$ cat config.mk
export PLATFORM = ihp-sg13g2
export DESIGN_NAME = frame_backup_stack
export DESIGN_NICKNAME = d
export VERILOG_FILES = /design/src/rtl/fbs_pkg.sv /design/src/rtl/fbs_stack_mem.sv /design/src/rtl/frame_backup_stack.sv
export SDC_FILE = /design/constraint.sdc
export NUM_CORES = 2
export LEC_CHECK = 0
export BUFFER_PORTS_ARGS = -buffer_cell sg13g2_buf_2
export CAP_MARGIN = 40
export CORE_UTILIZATION = 30
export DETAILED_ROUTE_END_ITERATION = 16
export SLEW_MARGIN = 20
export SYNTH_ARGS = -nofsm -noshare
export SYNTH_HDL_FRONTEND = slang
export SYNTH_SLANG_ARGS = --single-unit
$ cat constraint.sdc
create_clock -name clk -period 2.35 [get_ports clk]
set_clock_uncertainty 0.15 [all_clocks]
set_input_delay 0.47 -clock clk [delete_from_list [all_inputs] [get_ports clk]]
set_output_delay 0.47 -clock clk [all_outputs]
set_load 0.01 [all_outputs]
$ cat src/rtl/fbs_pkg.sv
// Shared defaults and operation encoding for the frame backup stack.
package fbs_pkg;

  localparam int unsigned FBS_DATA_W = 256;
  localparam int unsigned FBS_DEPTH  = 16;

  // Operation selected by {restore, backup}.
  typedef enum logic [1:0] {
    OP_IDLE = 2'b00,
    OP_PUSH = 2'b01,
    OP_POP  = 2'b10,
    OP_SWAP = 2'b11
  } fbs_op_e;

  function automatic fbs_op_e fbs_decode(input logic backup, input logic restore);
    return fbs_op_e'({restore, backup});
  endfunction

endpackage

$ cat src/rtl/fbs_stack_mem.sv
// Frame storage: DEPTH x DATA_W, one synchronous write port, one synchronous
// read port. A read and write to the same index return the old contents.
// Contents are never reset.
module fbs_stack_mem #(
  parameter int unsigned DATA_W = 256,
  parameter int unsigned DEPTH  = 16,
  parameter int unsigned AW     = $clog2(DEPTH)
) (
  input  logic              clk,
  input  logic              i_we,
  input  logic [AW-1:0]     i_waddr,
  input  logic [DATA_W-1:0] i_wdata,
  input  logic              i_re,
  input  logic [AW-1:0]     i_raddr,
  output logic [DATA_W-1:0] o_rdata
);

  logic [DATA_W-1:0] r_mem [DEPTH];
  logic [DATA_W-1:0] r_rdata;

  // Write port and registered read port; both nonblocking so a same-index read sees the old frame.
  always_ff @(posedge clk) begin
    if (i_we) r_mem[i_waddr] <= i_wdata;
    if (i_re) r_rdata <= r_mem[i_raddr];
  end

  assign o_rdata = r_rdata;

endmodule

$ cat src/rtl/frame_backup_stack.sv
// LIFO of register frames with push (backup), pop (restore) and swap.
// Pointer, error flags, op decode and output qualification live here;
// storage is in fbs_stack_mem.
module frame_backup_stack
  import fbs_pkg::*;
#(
  parameter int unsigned DATA_W = FBS_DATA_W,
  parameter int unsigned DEPTH  = FBS_DEPTH,
  parameter int unsigned PTR_W  = $clog2(DEPTH)
) (
  input  logic              clk,
  input  logic              rst_n,
  input  logic              backup,
  input  logic              restore,
  input  logic              clear_err,
  input  logic [DATA_W-1:0] data_in,
  output logic [DATA_W-1:0] data_out,
  output logic              restore_valid,
  output logic [PTR_W:0]    count,
  output logic              full,
  output logic              empty,
  output logic              overflow_err,
  output logic              underflow_err
);

  logic [PTR_W:0]    r_sp;
  logic              r_valid;
  logic              r_ovf;
  logic              r_unf;
  logic              r_out_zero;

  fbs_op_e           w_op;
  logic              w_full;
  logic              w_empty;
  logic [PTR_W-1:0]  w_top_idx;
  logic [PTR_W-1:0]  w_push_idx;
  logic [PTR_W:0]    w_sp_nxt;
  logic              w_we;
  logic [PTR_W-1:0]  w_waddr;
  logic              w_re;
  logic              w_valid_nxt;
  logic              w_ovf_set;
  logic              w_unf_set;
  logic [DATA_W-1:0] w_rd_data;

  assign w_op       = fbs_decode(backup, restore);
  assign w_full     = (r_sp == (PTR_W+1)'(DEPTH));
  assign w_empty    = (r_sp == '0);
  assign w_top_idx  = PTR_W'(r_sp - (PTR_W+1)'(1));
  assign w_push_idx = r_sp[PTR_W-1:0];

  // Decode the requested operation against the current fill level.
  always_comb begin
    w_sp_nxt    = r_sp;
    w_we        = 1'b0;
    w_waddr     = w_push_idx;
    w_re        = 1'b0;
    w_valid_nxt = 1'b0;
    w_ovf_set   = 1'b0;
    w_unf_set   = 1'b0;
    unique case (w_op)
      OP_PUSH: begin
        if (!w_full) begin
          w_we     = 1'b1;
          w_sp_nxt = r_sp + (PTR_W+1)'(1);
        end else begin
          w_ovf_set = 1'b1;
        end
      end
      OP_POP: begin
        if (!w_empty) begin
          w_re        = 1'b1;
          w_valid_nxt = 1'b1;
          w_sp_nxt    = r_sp - (PTR_W+1)'(1);
        end else begin
          w_unf_set = 1'b1;
        end
      end
      OP_SWAP: begin
        if (!w_empty) begin
          // Read and overwrite the top slot in the same cycle; memory returns the old frame.
          w_re        = 1'b1;
          w_we        = 1'b1;
          w_waddr     = w_top_idx;
          w_valid_nxt = 1'b1;
        end else begin
          // Empty stack: the backup half still lands, the restore half is an underflow.
          w_we      = 1'b1;
          w_sp_nxt  = r_sp + (PTR_W+1)'(1);
          w_unf_set = 1'b1;
        end
      end
      default: ;
    endcase
  end

  // Pointer, valid and sticky error flags; error events take priority over clear_err.
  always_ff @(posedge clk) begin
    if (!rst_n) begin
      r_sp       <= '0;
      r_valid    <= 1'b0;
      r_ovf      <= 1'b0;
      r_unf      <= 1'b0;
      r_out_zero <= 1'b1;
    end else begin
      r_sp    <= w_sp_nxt;
      r_valid <= w_valid_nxt;
      if (w_ovf_set)      r_ovf <= 1'b1;
      else if (clear_err) r_ovf <= 1'b0;
      if (w_unf_set)      r_unf <= 1'b1;
      else if (clear_err) r_unf <= 1'b0;
      if (w_re)           r_out_zero <= 1'b0;
    end
  end

  // The memory read register is the data_out register; it only loads on a pop
  // (gated by reset), and is masked to zero from reset until the first pop.
  fbs_stack_mem #(
    .DATA_W (DATA_W),
    .DEPTH  (DEPTH),
    .AW     (PTR_W)
  ) u_mem (
    .clk     (clk),
    .i_we    (w_we && rst_n),
    .i_waddr (w_waddr),
    .i_wdata (data_in),
    .i_re    (w_re && rst_n),
    .i_raddr (w_top_idx),
    .o_rdata (w_rd_data)
  );

  assign data_out      = r_out_zero ? '0 : w_rd_data;
  assign restore_valid = r_valid;
  assign count         = r_sp;
  assign full          = w_full;
  assign empty         = w_empty;
  assign overflow_err  = r_ovf;
  assign underflow_err = r_unf;

endmodule
$ cat ihp-sg13g2_excerpts/config.mk
# Some lines of ihp-sg13g2/config.mk
# The design's config.mk overrides what is set with ?=.
export DONT_USE_CELLS += \
sg13g2_lgcp_1 \
sg13g2_sighold \
sg13g2_slgcp_1 \
sg13g2_dfrbp_2
export IO_PLACER_V ?= Metal2
export IO_PLACER_H ?= Metal3
export MIN_ROUTING_LAYER    ?= Metal2
export MAX_ROUTING_LAYER    ?= Metal5
$ cat ihp-sg13g2_excerpts/tech.lef
# Some lines of ihp-sg13g2/lef/sg13g2_tech.lef
LAYER Metal1
  TYPE ROUTING ;
  DIRECTION HORIZONTAL ;
  PITCH 0.42 ;
  WIDTH 0.16 ;
END Metal1
LAYER Metal2
  TYPE ROUTING ;
  DIRECTION VERTICAL ;
  PITCH 0.48 ;
  WIDTH 0.20 ;
END Metal2
LAYER Metal3
  TYPE ROUTING ;
  DIRECTION HORIZONTAL ;
  PITCH 0.42 ;
  WIDTH 0.20 ;
END Metal3
LAYER Metal4
  TYPE ROUTING ;
  DIRECTION VERTICAL ;
  PITCH 0.48 ;
  WIDTH 0.20 ;
END Metal4
LAYER Metal5
  TYPE ROUTING ;
  DIRECTION HORIZONTAL ;
  PITCH 0.42 ;
  WIDTH 0.20 ;
END Metal5
# Some lines of ihp-sg13g2/lef/sg13g2_stdcell.lef
SITE CoreSite
  CLASS CORE ;
  SIZE 0.48 BY 3.78 ;
END CoreSite
$ cat ihp-sg13g2_excerpts/setRC.tcl
# Some lines of ihp-sg13g2/setRC.tcl
# Resistance in kohm and capacitance in pF, per um of wire. Final timing uses extracted values instead.
set_layer_rc -layer Metal2 -resistance 2.53519E-03 -capacitance 1.69121E-04
set_layer_rc -layer Metal3 -resistance 1.54329E-03 -capacitance 1.82832E-04
set_layer_rc -layer Metal4 -resistance 6.31424E-04 -capacitance 1.66454E-04
set_layer_rc -layer Metal5 -resistance 6.84051E-04 -capacitance 8.57431E-05
set_wire_rc -signal -resistance 2.07259E-03 -capacitance 1.73072E-04
set_wire_rc -clock -resistance 2.48603E-03 -capacitance 1.44812E-04
$ cat ihp-sg13g2_excerpts/cells.lib
/* Parts of the Liberty data used for synthesis and timing (excerpt, values as in the source).
   Cells: for some kinds of gate, the type with the most total area after synthesis. Some cells of
   the worst setup path after synthesis are included. Some of that path's arcs have their delay
   table, in full. Where several tables fit an arc's edges, the slowest sets its delay; tables that
   set no delay on this path are left out. Everything else is left out. */
/* ihp-sg13g2/lib/sg13g2_stdcell_typ_1p20V_25C.lib */
library (sg13g2_stdcell_typ_1p20V_25C) {
  delay_model : table_lookup;
  capacitive_load_unit (1,pf);
  leakage_power_unit : "1pW";
  time_unit : "1ns";
  voltage_unit : "1V";
  nom_temperature : 25;
  nom_voltage : 1.2;
  operating_conditions (sg13g2_stdcell_typ_1p20V_25C) {
    process : 1;
    temperature : 25;
    voltage : 1.2;
  }
  lu_table_template (TIMING_DELAY_7x7ds1) {
    variable_1 : input_net_transition;
    variable_2 : total_output_net_capacitance;
  }
  cell (sg13g2_a221oi_1) {
    area : 14.5152;
    pin (Y) {
      direction : "output";
      function : "!((A1*A2)+(B1*B2)+C1)";
      timing () {
        related_pin : "A2";
        timing_sense : negative_unate;
        timing_type : combinational;
        when : "(A1 * B1 * !B2 * !C1)";
        cell_rise (TIMING_DELAY_7x7ds1) {
          index_1 ("0.0186, 0.0966, 0.174, 0.3294, 0.6408, 1.263, 2.5074");
          index_2 ("0.001, 0.0234, 0.039, 0.0648, 0.108, 0.18, 0.3");
          values ( \
            "0.118621, 0.318279, 0.455509, 0.682144, 1.06126, 1.69295, 2.74547", \
            "0.148888, 0.349803, 0.48724, 0.714417, 1.09371, 1.72585, 2.77782", \
            "0.16945, 0.373222, 0.510878, 0.738071, 1.11769, 1.74922, 2.80309", \
            "0.200227, 0.415539, 0.554807, 0.782205, 1.16219, 1.79458, 2.84683", \
            "0.241427, 0.486626, 0.633852, 0.867223, 1.24912, 1.88153, 2.93511", \
            "0.2868, 0.592015, 0.759565, 1.01333, 1.41199, 2.05194, 3.10514", \
            "0.339234, 0.742133, 0.949066, 1.24206, 1.68704, 2.36914, 3.44898" \
          );
        }
      }
    }
    pin (A1) {
      direction : "input";
      capacitance : 0.00296655;
    }
    pin (A2) {
      direction : "input";
      capacitance : 0.00300247;
    }
    pin (B1) {
      direction : "input";
      capacitance : 0.00292453;
    }
    pin (B2) {
      direction : "input";
      capacitance : 0.00302059;
    }
    pin (C1) {
      direction : "input";
      capacitance : 0.0028559;
    }
  }
  cell (sg13g2_buf_2) {
    area : 9.072;
    pin (X) {
      direction : "output";
      function : "A";
      timing () {
        related_pin : "A";
        timing_sense : positive_unate;
        timing_type : combinational;
        cell_rise (TIMING_DELAY_7x7ds1) {
          index_1 ("0.0186, 0.0966, 0.174, 0.3294, 0.6408, 1.263, 2.5074");
          index_2 ("0.001, 0.0468, 0.078, 0.1296, 0.216, 0.36, 0.6");
          values ( \
            "0.0560683, 0.126202, 0.169967, 0.241918, 0.362315, 0.562233, 0.895548", \
            "0.0935084, 0.164723, 0.20844, 0.280341, 0.400506, 0.601202, 0.934418", \
            "0.117733, 0.190429, 0.234213, 0.306203, 0.42641, 0.626761, 0.960431", \
            "0.152792, 0.229717, 0.272788, 0.344359, 0.46425, 0.664215, 0.997503", \
            "0.200937, 0.287749, 0.330368, 0.401223, 0.520785, 0.719891, 1.05289", \
            "0.26609, 0.368462, 0.411913, 0.48229, 0.601108, 0.800279, 1.13212", \
            "0.354724, 0.48041, 0.528316, 0.600564, 0.719995, 0.917843, 1.24889" \
          );
        }
      }
    }
    pin (A) {
      direction : "input";
      capacitance : 0.00261926;
    }
  }
  cell (sg13g2_buf_8) {
    area : 23.5872;
    cell_leakage_power : 692.69;
    pin (X) {
      direction : "output";
      function : "A";
    }
    pin (A) {
      direction : "input";
      capacitance : 0.00856578;
    }
  }
  cell (sg13g2_dfrbpq_1) {
    area : 48.9888;
    cell_leakage_power : 510.516;
    pin (Q) {
      direction : "output";
      function : "IQ";
    }
    pin (CLK) {
      direction : "input";
      capacitance : 0.00276968;
    }
    pin (D) {
      direction : "input";
      capacitance : 0.00141962;
    }
    pin (RESET_B) {
      direction : "input";
      capacitance : 0.00508666;
    }
    ff (IQ,IQN) {
      clear : "RESET_B'";
      clocked_on : "CLK";
      next_state : "D";
    }
  }
  cell (sg13g2_mux2_1) {
    area : 18.144;
    cell_leakage_power : 246.339;
    pin (X) {
      direction : "output";
      function : "(!S*A0)+(S*A1)";
    }
    pin (A0) {
      direction : "input";
      capacitance : 0.00278055;
    }
    pin (A1) {
      direction : "input";
      capacitance : 0.00288461;
    }
    pin (S) {
      direction : "input";
      capacitance : 0.00505031;
    }
  }
}
# Yosys cells after proc, flatten, opt, wreduce, memory -nomap -nowiden
# Memory sizes are Yosys's and may differ from the RTL's. A register that Yosys moved wholly into a read port is not among the register bits.
# Index checks and enable logic that the tools add are counted.
[word_totals]
mem_count = 1
ramBits = 4096
wordCells = 43
output_inout_bits = 266
register_bits = 9
in_bits = 261
[mem_list]
columns = ["memory", "depth", "width", "rd", "rd_clocked_by_memory_dff", "wr", "line", "text"]
rows = [
  ["u_mem.r_mem", 16, 256, 1, 1, 1, "fbs_stack_mem.sv:18", "logic [DATA_W-1:0] r_mem [DEPTH];"],
]
[op_classes]
n_reduce_logical = 8
n_eq_ne = 7
n_addsub = 2
n_mux = 20
[op_table]
columns = ["operator", "count"]
rows = [
  ["$mux W256", 1],
  ["$mux W5", 3],
  ["$pmux W5 S3", 1],
  ["$mux W1", 12],
  ["$mux W4", 2],
  ["$ne A2 B2 Y1 const B", 3],
  ["$add A5 B1 Y5 const B", 1],
  ["$eq A5 B5 Y1 const B", 1],
  ["$logic_not A5 Y1", 1],
  ["$sub A5 B1 Y5 const B", 1],
  ["$eq A2 B2 Y1 const B", 2],
  ["$reduce_and A4 Y1", 1],
  ["$reduce_bool A2 Y1", 2],
  ["$reduce_bool A3 Y1", 1],
  ["$eq A2 B1 Y1 const B", 1],
  ["$logic_and A1 B1 Y1", 2],
  ["$pmux W1 S2", 1],
  ["$reduce_or A2 Y1", 1],
]

# Logic depth before layout (Yosys ltp)
[depth]
ltp_word = 6
mapped_depth = 13
mapped_depth_nobuf = 7

# Modules after synthesis
# From an unflattened synthesis, not the netlist that was laid out.
[unflattened]
hier_cells = 13723
area_unflattened_um2 = 377489.4
[modules_own_cells]
columns = ["mod", "area_per_inst_um2", "seq_area_each_um2", "n_inst", "cells_per_inst"]
rows = [
  ["fbs_stack_mem", 373722.7, 213199.3, 1, 13355],
  ["frame_backup_stack", 3766.7, 440.9, 1, 368],
]

# Worst setup path after synthesis
# Ideal clock, no wire load.
[synth_timing]
path_kind = "input to register"
startpoint = "in restore"
endpoint = "mem u_mem.r_mem[9][145]"
setup_time_ns = 0.122
path_stages = 11
arrival_ns = 1.674
setup_slack_ns = 0.404
n_path_buf = 6
t_required_ns = 2.078
cell_sequence = "buf_2 buf_8 nand2b_1 a221oi_1 nand3b_1 buf_2 nor2_1 buf_2 buf_4 buf_8 mux2_1"
[synth_via]
elab_chain_cells = 5
word_cells_on_any_way = 7
classes_between = "2 x eq/ne; 4 x mux; 1 x reduce/logical"
[synth_rtl]
columns = ["element", "line", "text"]
rows = [
  ["start, declared", "frame_backup_stack.sv:14", "input logic restore,"],
  ["$eq A2 B2 Y1 or $eq A2 B1 Y1 (tied branches)", "frame_backup_stack.sv:61", "unique case (w_op)"],
  ["$pmux W1 S2", "frame_backup_stack.sv:61", ""],
  ["$logic_and A1 B1 Y1", "frame_backup_stack.sv:124", ".i_we (w_we && rst_n),"],
  ["$mux W1", "fbs_stack_mem.sv:23", "if (i_we) r_mem[i_waddr] <= i_wdata;"],
  ["$mux W1 (not written as such)", "fbs_stack_mem.sv:23", ""],
  ["end, declared", "fbs_stack_mem.sv:18", ""],
]
# Parallel ways exist; a longest one is shown, timed or not.

# Final worst setup path
[layout_timing]
startpoint = "in restore"
endpoint = "mem u_mem.r_mem[13][216]"
# The elaborated chain is that of the path after synthesis.

# The excerpt's cells in the synthesized netlist
[synth_cells_by_type]
columns = ["cell_type", "count", "area_um2"]
rows = [
  ["dfrbpq_1", 4361, 213640.2],
  ["mux2_1", 4445, 80650.1],
  ["buf_8", 289, 6816.7],
  ["buf_2", 319, 2894.0],
  ["a221oi_1", 140, 2032.1],
  ["types not in the excerpt (30)", 4274, 64675.6],
  ["all cells", 13828, 370708.6],
]

# Slew, load and delay along the worst setup path after synthesis
# Ideal clock, no wire load.
[synth_path_start]
path_kind = "input to register"
port_arrival_ns = 0.4700
[synth_arcs]
columns = ["cell_type", "pins", "edges", "in_slew_ns", "load_pF", "arc_delay_ns"]
rows = [
  ["buf_2", "A -> X", "fall -> fall", 0.0000, 0.0113, 0.0661],
  ["buf_8", "A -> X", "fall -> fall", 0.0301, 0.0277, 0.0779],
  ["nand2b_1", "A_N -> Y", "fall -> fall", 0.0263, 0.0030, 0.0742],
  ["a221oi_1", "A2 -> Y", "fall -> rise", 0.0337, 0.0091, 0.1964],
  ["nand3b_1", "C -> Y", "rise -> fall", 0.1816, 0.0026, 0.1138],
  ["buf_2", "A -> X", "fall -> fall", 0.0616, 0.0148, 0.0998],
  ["nor2_1", "A -> Y", "fall -> rise", 0.0370, 0.0027, 0.0574],
  ["buf_2", "A -> X", "rise -> rise", 0.0500, 0.0300, 0.1158],
  ["buf_4", "A -> X", "rise -> rise", 0.0720, 0.0610, 0.1489],
  ["buf_8", "A -> X", "rise -> rise", 0.0771, 0.0510, 0.1040],
  ["mux2_1", "S -> X", "rise -> fall", 0.0408, 0.0014, 0.1494],
]
[synth_capture]
arrival_ns = 1.6738
t_required_ns = 2.0777
setup_slack_ns = 0.4040

==> results.sh <==
export IMPL_overflow=0
export IMPL_synth_area_mux_share=0.2982
export IMPL_syn_area_per_cell_sq_um=26.81
export IMPL_drive_gt1_frac=0.1393
export IMPL_arrival_ns=2.64
export IMPL_yosys_area_share_simple=0.02677
export IMPL_metal2_length_um=459500
export IMPL_vdd_drop_max_mv=27.75
export IMPL_die_area_sq_mm=1.315
export IMPL_tritoncts="built"
export IMPL_fillers=72150
export IMPL_whs_ns=0.1310
export IMPL_drt_wl_total_um=893500
export IMPL_cap_violations=0
export IMPL_dieHeight_um=1147
export IMPL_seq_area_sq_mm=0.2136
export IMPL_worstSetupStartpointType="primary input"
export IMPL_final_cells=21030
export IMPL_synth_compound_area_frac=0.03543
export IMPL_synth_distinct_cells=35
export IMPL_initial_core_util=0.3012
export IMPL_final_period_utilization=0.9933
export IMPL_h_tree_depth=7
export IMPL_drt_pass1_iterations=5
export IMPL_drv_fanout=5
export IMPL_yosysTopAreaCell="dfrbpq_1"
export IMPL_setup_violations=0
export IMPL_tns_ns=0
export IMPL_metal3_length_um=413000
export IMPL_hpwl_um=679700
export IMPL_multi_input_comb_area_sq_mm=0.1343
export IMPL_max_freq_mhz=428.4
export IMPL_die_w_um=1147
export IMPL_grt_pass1_wl_um=1244000
export IMPL_drt_iter0_markers=6169
export IMPL_critPathMaxFanout=8
export IMPL_outcome="finished, violations left"
export IMPL_synth_area_top_cells="dfrbpq_1 (58%), mux2_1 (22%), mux4_1 (8.1%)"
export IMPL_rows=293
export IMPL_hold_violations=0
export IMPL_slew_headroom=0.8003
export IMPL_failed_checks="fanout limit"
export IMPL_grtUsageTotal=0.08474
export IMPL_p_per_area_mw_per_mm2=605.9
export IMPL_syn_inst=13830
export IMPL_rsz0062_at_grt="true"
export IMPL_drc=0
export IMPL_num_tap_cells=0
export IMPL_fin_nets=21240
export IMPL_antenna_found_initial=72
export IMPL_fin_crit_ns=2.334
export IMPL_via_per_inst=6.019
export IMPL_boundaryPins=527
export IMPL_critPathKind="primary input to register"
export IMPL_wl_per_cell_um=42.48
export IMPL_synth_seq_cells=4361
export IMPL_cts_root_buf="buf_16"
export IMPL_first_global_vias=136800
export IMPL_dp_cells=19770
export IMPL_end_kind="register"
export IMPL_synth_top_cell_area_share=0.5763
export IMPL_clock_latency_ns=0.60
export IMPL_hold_path_class="register to register"
export IMPL_tightest_slew_ns=0.5006
export IMPL_gp_congestion=0.4624
export IMPL_grt_max_degree=17
export IMPL_synth_area_sq_mm=0.3707
export IMPL_seq_area_frac_synth=0.5763
export IMPL_path_clk_slew_ns=0.02
export IMPL_final_max_slew_viol_count=0
export IMPL_synthXorXnorAreaFrac=0.0003524
export IMPL_coreArea_sq_mm=1.231
export IMPL_wl_metal4_um=20590
export IMPL_ant_nets=0
export IMPL_synth_comb_area_leader="multiplexers"
export IMPL_port_buffers=526
export IMPL_area_growth_pct=26.18
export IMPL_power_leakage_nw=51460
export IMPL_cts_max_path_buffers=5
export IMPL_required_ns=2.66
export IMPL_cts_buffers=743
export IMPL_cts_sinks=4361
export IMPL_via_count=126600
export IMPL_ys_warn_count=1
[per-stage QoR]
step | setup slack (ns) | power, W | cell area, sq um | util
CTS | -0.2942 | 0.2831 | 464600 | 0.3775
global placement | -0.4260 | 0.2079 | 421800 | 0.3427
floorplan | 0.4040 | 0.1853 | 402400 | -
global route | -0.3574 | 0.2932 | 467700 | 0.3800
finish | 0.01567 | 0.2834 | 467800 | 0.3801
detailed placement | -0.5337 | 0.2090 | 421800 | 0.3428
[where the power goes]
group | internal (W) | total [W] | switching (W)
Clock | 0.0482 | 0.0724 | 0.0242
Sequential | 0.134 | 0.143 | 0.00875
Combinational | 0.0394 | 0.0683 | 0.0289
[placed cells by master (no fill, tap or decap), types with 66 or more instances in the layout]
| cell type | instances |
|---|---|
| a221oi_1 | 140 |
| buf_4 | 243 |
| nand2b_1 | 203 |
| buf_2 | 931 |
| and2_1 | 77 |
| nor2b_1 | 128 |
| buf_1 | 1284 |
| mux4_1 | 785 |
| a21oi_1 | 206 |
| nor2_2 | 80 |
| a21o_1 | 67 |
| dfrbpq_1 | 4356 |
| inv_1 | 193 |
| nand2_1 | 257 |
| buf_16 | 1034 |
| buf_8 | 550 |
| nor2b_2 | 66 |
| mux2_1 | 4445 |
| a22oi_1 | 301 |
| o21ai_1 | 563 |
| tiehi | 4361 |
| dlygate4sd3_1 | 359 |
| nor2_1 | 229 |
[sequential cells by signal, indices dropped and copies added, names as in the netlist]
register / count
overflow_err: 1
restore_valid: 1
u_mem.o_rdata: 256
u_mem.r_mem: 4096
r_out_zero: 1
underflow_err: 1
count: 5
[cell usage after synthesis (all sizes together)]
cell type  count
a21oi        207
or2           17
nor2b        194
or4            1
nand2        262
a22oi        301
mux2        4445
nor2         309
a221oi       140
inv          193
buf         1575
nand3b        17
nor4          27
o21ai        563
tiehi          1
nor3          11
nand3         37
dfrbpq      4361
nand4         20
or3            3
nand2b       204
and2          78
mux4         785
xnor2          9
and4           1
a21o          67
[critical path, stage by stage]
cell and delay (ns):
dlygate4sd3_1 0.35, buf_2 0.18, buf_1 0.14, nand2b_1 0.12, a221oi_1 0.20, nand3b_1 0.18, buf_2 0.14, buf_2 0.08
nor2_2 0.10, buf_8 0.14, buf_16 0.11, buf_8 0.08, buf_16 0.08, buf_8 0.09, mux2_1 0.16
[final cells by class]
type                    instances  area share
diodes                         17   0.0001978
repair buffers               3623      0.1106
clock inverters                 2  0.00002327
inverters                     193    0.002254
tie cells                    4361     0.06766
flip-flops and latches       4361      0.4567
clock buffers                 778     0.07544
multi-input cells            7698      0.2871
[cell families after synthesis]
logic type | Yosys count
other | 1
multiplexers | 5230
buffers and inverters | 1768
XOR/XNOR | 9
flip-flops | 4361
AND/OR/NAND/NOR | 1181
AO/OA/AOI/OAI | 1278
[metal layers]
layer / vias to the layer above / share of wire / track usage
Metal1: 64460 / - / -
Metal2: 60160 / 0.51 / 0.1964
Metal3: 1918 / 0.46 / 0.1439
Metal4: 56 / 0.023 / 0.002671
Metal5: - / 0.00049 / 0
[final timing paths]
| path | from | endpoint | slack (ns) | depth (start not counted) |
|---|---|---|---|---|
| worst max-delay path | restore | u_mem.r_mem[13][216] | 0.02 | 15 |
| worst max register to register | count[1] | u_mem.o_rdata[126] | 0.03 | 12 |
| worst min register to register | u_mem.o_rdata[182] | u_mem.o_rdata[182] | 0.13 | 2 |
| worst min-delay path | u_mem.o_rdata[182] | u_mem.o_rdata[182] | 0.13 | 2 |
[timing repair]
action	in CTS	in global routing
hold endpoints to repair	3256	79
setup endpoints to repair	3521	902
gates resized for setup	258	241
pin swaps	14	45
setup buffers	44	73
hold buffers	310	49
No activity file was read; power rests on OpenSTA's default activity.
